### src/rtl/fetch_stage.sv
// rtl/fetch_stage.sv - IF stage and IF/ID register with PC, stall, flush and HLT freeze.
// Optional perf counters enabled by defining FETCH_PERF_CNT_EN.
module fetch_stage #(
  parameter int                 ADDR_W    = 16,
  parameter logic [ADDR_W-1:0]  RESET_PC  = '0,
  parameter logic [15:0]        NOP_INSTR = 16'h0000
) (
  input  logic              clk,
  input  logic              rst,
  input  logic              stall_sig,
  input  logic              branch_taken,
  input  logic [ADDR_W-1:0] branch_target,
  output logic [ADDR_W-1:0] imem_addr,
  input  logic [15:0]       imem_data,
  output logic [15:0]       fd_instr,
  output logic [ADDR_W-1:0] fd_pc_plus2,
  output logic              fd_valid,
`ifdef FETCH_PERF_CNT_EN
  output logic [31:0]       perf_fetch_cnt,
  output logic [31:0]       perf_stall_cnt,
  output logic [31:0]       perf_flush_cnt,
`endif
  output logic              halted
);

  typedef enum logic [1:0] {
    RUN       = 2'd0,
    HALT_WAIT = 2'd1,
    HALTED    = 2'd2
  } state_t;

  state_t            state_q, state_d;
  logic [ADDR_W-1:0] pc_q, pc_d;
  logic [15:0]       fd_instr_q, fd_instr_d;
  logic [ADDR_W-1:0] fd_pc_plus2_q, fd_pc_plus2_d;
  logic              fd_valid_q, fd_valid_d;
  logic [ADDR_W-1:0] pc_plus2;
  logic              fetch_load;
  logic              branch_acc;
  logic              stall_cnt_en;

  assign pc_plus2 = pc_q + ADDR_W'(2);

  always_comb begin
    state_d       = state_q;
    pc_d          = pc_q;
    fd_instr_d    = fd_instr_q;
    fd_pc_plus2_d = fd_pc_plus2_q;
    fd_valid_d    = fd_valid_q;
    fetch_load    = 1'b0;
    branch_acc    = 1'b0;
    stall_cnt_en  = stall_sig && (state_q != HALTED);
    case (state_q)
      RUN, HALT_WAIT: begin
        if (!stall_sig) begin
          if (branch_taken) begin
            // A redirect also cancels a HALT_WAIT entered from a wrong-path HLT.
            branch_acc    = 1'b1;
            pc_d          = branch_target;
            fd_instr_d    = NOP_INSTR;
            fd_pc_plus2_d = '0;
            fd_valid_d    = 1'b0;
            state_d       = RUN;
          end else if (state_q == RUN) begin
            fetch_load    = 1'b1;
            fd_instr_d    = imem_data;
            fd_pc_plus2_d = pc_plus2;
            fd_valid_d    = 1'b1;
            if (imem_data[15:12] == 4'b1111) begin
              state_d = HALT_WAIT;
            end else begin
              pc_d = pc_plus2;
            end
          end else begin
            fd_instr_d    = NOP_INSTR;
            fd_pc_plus2_d = '0;
            fd_valid_d    = 1'b0;
            state_d       = HALTED;
          end
        end
      end
      default: begin
        state_d = HALTED;
      end
    endcase
  end

  always_ff @(posedge clk) begin
    if (rst) begin
      state_q       <= RUN;
      pc_q          <= RESET_PC;
      fd_instr_q    <= NOP_INSTR;
      fd_pc_plus2_q <= '0;
      fd_valid_q    <= 1'b0;
    end else begin
      state_q       <= state_d;
      pc_q          <= pc_d;
      fd_instr_q    <= fd_instr_d;
      fd_pc_plus2_q <= fd_pc_plus2_d;
      fd_valid_q    <= fd_valid_d;
    end
  end

  assign imem_addr   = pc_q;
  assign fd_instr    = fd_instr_q;
  assign fd_pc_plus2 = fd_pc_plus2_q;
  assign fd_valid    = fd_valid_q;
  assign halted      = (state_q == HALTED);

`ifdef FETCH_PERF_CNT_EN
  logic [31:0] perf_fetch_cnt_q, perf_fetch_cnt_d;
  logic [31:0] perf_stall_cnt_q, perf_stall_cnt_d;
  logic [31:0] perf_flush_cnt_q, perf_flush_cnt_d;

  // Counters saturate rather than wrap.
  always_comb begin
    perf_fetch_cnt_d = perf_fetch_cnt_q;
    perf_stall_cnt_d = perf_stall_cnt_q;
    perf_flush_cnt_d = perf_flush_cnt_q;
    if (fetch_load && (perf_fetch_cnt_q != '1)) perf_fetch_cnt_d = perf_fetch_cnt_q + 32'd1;
    if (stall_cnt_en && (perf_stall_cnt_q != '1)) perf_stall_cnt_d = perf_stall_cnt_q + 32'd1;
    if (branch_acc && (perf_flush_cnt_q != '1)) perf_flush_cnt_d = perf_flush_cnt_q + 32'd1;
  end

  always_ff @(posedge clk) begin
    if (rst) begin
      perf_fetch_cnt_q <= '0;
      perf_stall_cnt_q <= '0;
      perf_flush_cnt_q <= '0;
    end else begin
      perf_fetch_cnt_q <= perf_fetch_cnt_d;
      perf_stall_cnt_q <= perf_stall_cnt_d;
      perf_flush_cnt_q <= perf_flush_cnt_d;
    end
  end

  assign perf_fetch_cnt = perf_fetch_cnt_q;
  assign perf_stall_cnt = perf_stall_cnt_q;
  assign perf_flush_cnt = perf_flush_cnt_q;
`else
  logic unused_perf;
  assign unused_perf = fetch_load ^ branch_acc ^ stall_cnt_en;
`endif

endmodule

### config.mk
export PLATFORM = ihp-sg13g2
export DESIGN_NAME = fetch_stage
export DESIGN_NICKNAME = d
export VERILOG_FILES = /design/src/rtl/fetch_stage.sv
export SDC_FILE = /design/constraint.sdc
export NUM_CORES = 1
export LEC_CHECK = 0
export BUFFER_PORTS_ARGS = -buffer_cell sg13g2_buf_4
export CAP_MARGIN = 20
export CORE_ASPECT_RATIO = 1.2
export CORE_UTILIZATION = 52
export DETAILED_ROUTE_END_ITERATION = 10
export PLACE_DENSITY = 0.82
export RECOVER_POWER = 50
export SLEW_MARGIN = 0
export SYNTH_ARGS = -nofsm -noshare
export SYNTH_HDL_FRONTEND = slang
export SYNTH_SLANG_ARGS = --single-unit
### constraint.sdc
create_clock -name clk -period 1.45 [get_ports clk]
set_input_delay 0.145 -clock clk [delete_from_list [all_inputs] [get_ports clk]]
set_output_delay 0.145 -clock clk [all_outputs]
set_load 0.02 [all_outputs]
## Word level (Yosys, flattened, before mapping)

Index checks and enable logic that the tools add are counted.

| storage, ports and cells | value |
|---|---|
| register bits | 51 |
| output and inout port bits | 50 |
| word-level logic and storage cells | 38 |

| cells by class | value |
|---|---|
| $add $sub $neg | 1 |
| eq/ne operators | 7 |
| mux-type cells | 14 |
| bitwise logic cells | 2 |
| reduce and logical (&&, ||, !) cells | 8 |

Operators with widths:

| cell | count |
|---|---|
| $mux 16 | 7 |
| $add 16x2->16 const B | 1 |
| $mux 2 | 5 |
| $reduce_and 2->1 | 3 |
| $eq 4x4->1 const B | 1 |
| $ne 2x2->1 const B | 2 |
| $ne 4x4->1 const B | 1 |
| $reduce_and 4->1 | 1 |
| $reduce_or 2->1 | 2 |
| $ne 3x2->1 const B | 1 |
| $eq 2x1->1 const B | 1 |
| $eq 2x2->1 const B | 1 |
| $logic_not 2->1 | 1 |
| $mux 1 | 2 |
| $not 1->1 | 2 |
| $reduce_bool 2->1 | 1 |

## Logic depth before layout (Yosys ltp)

| logic depth | value |
|---|---|
| word-level depth | 6 |
| gate-level depth with buffers | 7 |

## Least setup slack after synthesis

No wires, ideal clock.

| timing | value |
|---|---|
| path kind | register to register |
| from | reg pc_q[1], in the netlist imem_addr[1] |
| to | reg pc_q[15], in the netlist imem_addr[15] |
| arrival time | 1173 ps |
| required time | 1331 ps |
| slack | 158 ps |
| cell stages (with the launch flop) | 8 |
| buffers on the path | 2 |
| clock period less this slack | 1292 ps |
| cell sequence | dfrbpq_1 -> buf_8 -> nand4_1 -> buf_4 -> nor4_2 -> and3_1 -> o21ai_1 -> a21o_1 |

| on the way | value |
|---|---|
| word-level cells in the longest chain between the ends | 4 |

RTL lines:

| item | RTL line | source |
|---|---|---|
| start, declared | 33 | `logic [ADDR_W-1:0] pc_q, pc_d;` |
| start signal, assigned | 97 | `pc_q <= pc_d;` |
| $add 16x2->16 | 42 | `assign pc_plus2 = pc_q + ADDR_W'(2);` |
| $mux 16 | 69 | `if (imem_data[15:12] == 4'b1111) begin` |
| $mux 16 | 64 | `end else if (state_q == RUN) begin` |
| $mux 16 | 56 | `if (branch_taken) begin` |

Every way passes these cells. The select of a mux whose other input is x is not followed.
A chain may end at the register's enable or synchronous reset.

## Worst setup path in the final report

| timing | value |
|---|---|
| from | reg pc_q[4], in the netlist imem_addr[4] |
| to | reg pc_q[15], in the netlist imem_addr[15] |

The elaborated chain is that of the path after synthesis.

==> impl_metrics.toml <==
[synthesis]
synth_area_leader_cell = "dfrbpq_1"
seq_area_frac_synth_pct = 53.6
total_of_flip_flops_plus_latches_after_synthesis = 51
synth.cell_area_sq_mm = 0.00467
synthesis.instances = 284
synth_top_cells_by_area = "dfrbpq_1 54%, nor2_1 7.2%, a22oi_1 7.0%"
yosys.cell_types.count = 27
synth.yosys.warnings = 1
yosys.area.top_type_share_pct = 53.6
postSynthAreaPerCell_sq_um = 16.4

[sta]
max-slew-margin-rel_pct = 83.2
period_share_pct = 87.8
timing_hold_violations_final = 0
final_critical_path_setup_slack_ns = 0.176
period_minus_slack_ns = 1.27
worst_clock_skew_ns = 0.00613
worst_slew_pin_slew_ns = 0.421
timing.setup.tns_ns = 0
grt_setup_unrepaired = "false"
setup_viol = 0
timing.final.max_slew_violations = 0
hold_ws_ns = 0.0869
fanout_violations = 0
achievable-frequency_mhz = 785

[power_and_ir_drop]
intPower_mw = 2.31
design_power_total_mw = 2.80
sequential_fraction_of_design_power_pct = 70.6
sw_frac_of_total_pct = 17.5
leakage_nw = 192
power.switching_uw = 489
vdd.ir_drop.worst_uv = 3750
power_density_mw_per_mm2 = 454
power.share.clock_pct = 19.5
share_comb_of_total_power_pct = 9.9

[clock_tree]
postCtsSetupBuffers = 0
max-clock-path-buffers = 2
clock_latency_ns = 0.24
clock-root-buffer = "buf_4"
cts_sinks = 51
htree_num_levels = 3
clkTransAtPathRegs_ns = 0.05
cts-buffers-inserted = 9
clock_tree_from_tritoncts = "done"

[final_layout]
final_area_sq_mm = 0.00617
flow.area_growth_from_synthesis_pct = 32.2
area.sequential_sq_mm = 0.00250
drive_above_1_share_pct = 11.4
antennaDiodeCount = 0
multi_input_area_sq_mm = 0.00198
filler_cell_count = 446
final_layout_net_count = 479

[routing]
ant_nets = 0
drt_pre_antenna_iters = 4
number_of_design_rule_violations_left_after_detail_routing = 0
vias_per_instance = 5.51
vias = 2459
drt-total-wl_um = 10300
avgRoutedWirePerCell_um = 23.0
drt-initial-drc-count = 179

[critical_path]
crit_arrival_ns = 1.40
timing.critical_path.slowest_stage_cell = "nor4_2"
critical_path_peak_fanout = 7
crit_family = "simple AND/OR/NAND/NOR gates"
cp_data_required_time_ns = 1.58
startpoint_kind_of_the_worst_setup_timing_path = "register"
critical_path.cell_chain = "nand4_1, nor4_2, and3_1, o21ai_1, a21o_1"
crit_path_max_incr_delay_ns = 0.36
crit_type = "reg -> reg"
crit_path_end_kind = "register"
timing.critical_path.buf_inv = 0

[floorplanning]
die-area_sq_mm = 0.0169
fp.dieH_um = 139
tapCellCount = 0
num_rows = 27
start_util_pct = 53.2
die_x_um = 121
coreArea_sq_mm = 0.00877
num_io_pins = 86

[global_routing]
globalRoute.totalOverflow = 0
grt_pass1_wl_um = 16000
grt_max_degree = 9
grt_usage_pct = 8.55
vias_in_the_first_global_route = 2356
grt_antenna_before_repair = 0

[place]
buffer_ports.inserted = 85
place.detailed.hpwl_um = 8450
dp_worst_setup_slack_ns = 0.148
detailed_place.area_sq_mm = 0.00635
routability_congestion_estimate_from_global_placement = 0.542

[status]
status = "finished clean"

[job]
drv.max_cap_violation_count = 0

[min_path]
worst_hold_class = "in -> reg"
cells in the mapped netlist, drive strengths merged:
| cell type | count |
|---|---|
| a21o | 3 |
| xor2 | 5 |
| nor3 | 7 |
| buf | 19 |
| nor4 | 2 |
| a221oi | 1 |
| nand2 | 18 |
| inv | 4 |
| o21ai | 27 |
| tiehi | 1 |
| or2 | 2 |
| nor2b | 2 |
| dfrbpq | 51 |
| a22oi | 30 |
| or3 | 2 |
| nand4 | 3 |
| nand2b | 10 |
| and2 | 6 |
| nor2 | 46 |
| xnor2 | 9 |
| and4 | 1 |
| and3 | 1 |
| nand3 | 7 |
| nand3b | 1 |
| a21oi | 26 |
worst register-to-register path, delay by kind of cell (launching register included):
family          cells  stage delay [ns]
compound gates      2             0.18
simple gates        3             0.79
flops               1             0.21
per-stage QoR:
stage	util, %	instances
final	70.3	446
after global routing	70.3	446
after CTS	74.2	446
after detailed placement	72.4	432
after global placement	72.4	432
after floorplan	-	334
area by class of cell:
| cell class | count | area share [%] |
|---|---|---|
| inverter | 4 | 0.353 |
| clock buffer | 9 | 2.12 |
| timing repair buffer | 117 | 18.4 |
| tie | 51 | 6.00 |
| sequential | 51 | 40.5 |
| clock inverter | 5 | 0.441 |
| multi-input combinational | 209 | 32.2 |
path summary, 6_finish.rpt:
check / startpoint / endpoint / slack (ns) / depth (start not counted)
worst max register to register: imem_addr[4]$_SDFFE_PP0P_ / imem_addr[15]$_SDFFE_PP0P_ / 0.18 / 5
worst max-delay path: imem_addr[4]$_SDFFE_PP0P_ / imem_addr[15]$_SDFFE_PP0P_ / 0.18 / 5
worst min register to register: fd_pc_plus2[10]$_SDFFE_PP0P_ / fd_pc_plus2[10]$_SDFFE_PP0P_ / 0.29 / 2
worst min-delay path: imem_data[9] / fd_instr[9]$_SDFFE_PP0P_ / 0.09 / 3
power by group through the flow:
stage               combinational, mW  sequential (mW)  clock [mW]
finish                          0.277             1.98       0.545
global route                    0.307             1.98       0.617
CTS                             0.303             1.98       0.565
detailed placement              0.302             2.00           0
global placement                0.296             2.00           0
floorplan                       0.124             2.03           0
sequential cells by signal, summed over array words and instances (netlist names):
register and flops:
state_q 2, fd_valid 1, imem_addr 16, fd_pc_plus2 16, fd_instr 16
per-layer routing:
layer   vias up  routed length, um  track usage (%)
Metal5        -                  0                0
Metal2     1094               5820             24.1
Metal4        0                346                0
Metal3       57               4110             11.3
Metal1     1308                  -                -
cells in the final DEF, fill, tap and decap left out:
cell and count:
a221oi_1 1, or3_1 2, or2_1 2, a21o_1 3, inv_1 9, buf_4 46, dfrbpq_1 51, and2_1 6
o21ai_1 27, nor2_1 46, buf_8 1, and3_1 1, a22oi_1 30, nand2b_1 10, xor2_1 5, a21oi_1 26
xnor2_1 9, nor2b_1 2, nor3_2 1, nand4_1 3, buf_2 1, nor3_1 6, nor4_2 2, nand3_1 7
and4_1 1, nand2_1 18, buf_1 78, tiehi 51, nand3b_1 1
timing repair:
action / CTS / global route
gates resized for setup: 0 / 1
hold buffers: 0 / 0
setup endpoints to repair: 0 / 1
logic make-up after synthesis:
kind of cell,Yosys count,share of synthesized area [%]
xor+xnor,14,4.36
simple gates,108,19.6
buf+inv,23,3.93
flops,51,53.6
other cells,1,0.156
compound gates,87,18.4
Note: power is estimated with default switching activity, not from simulation.
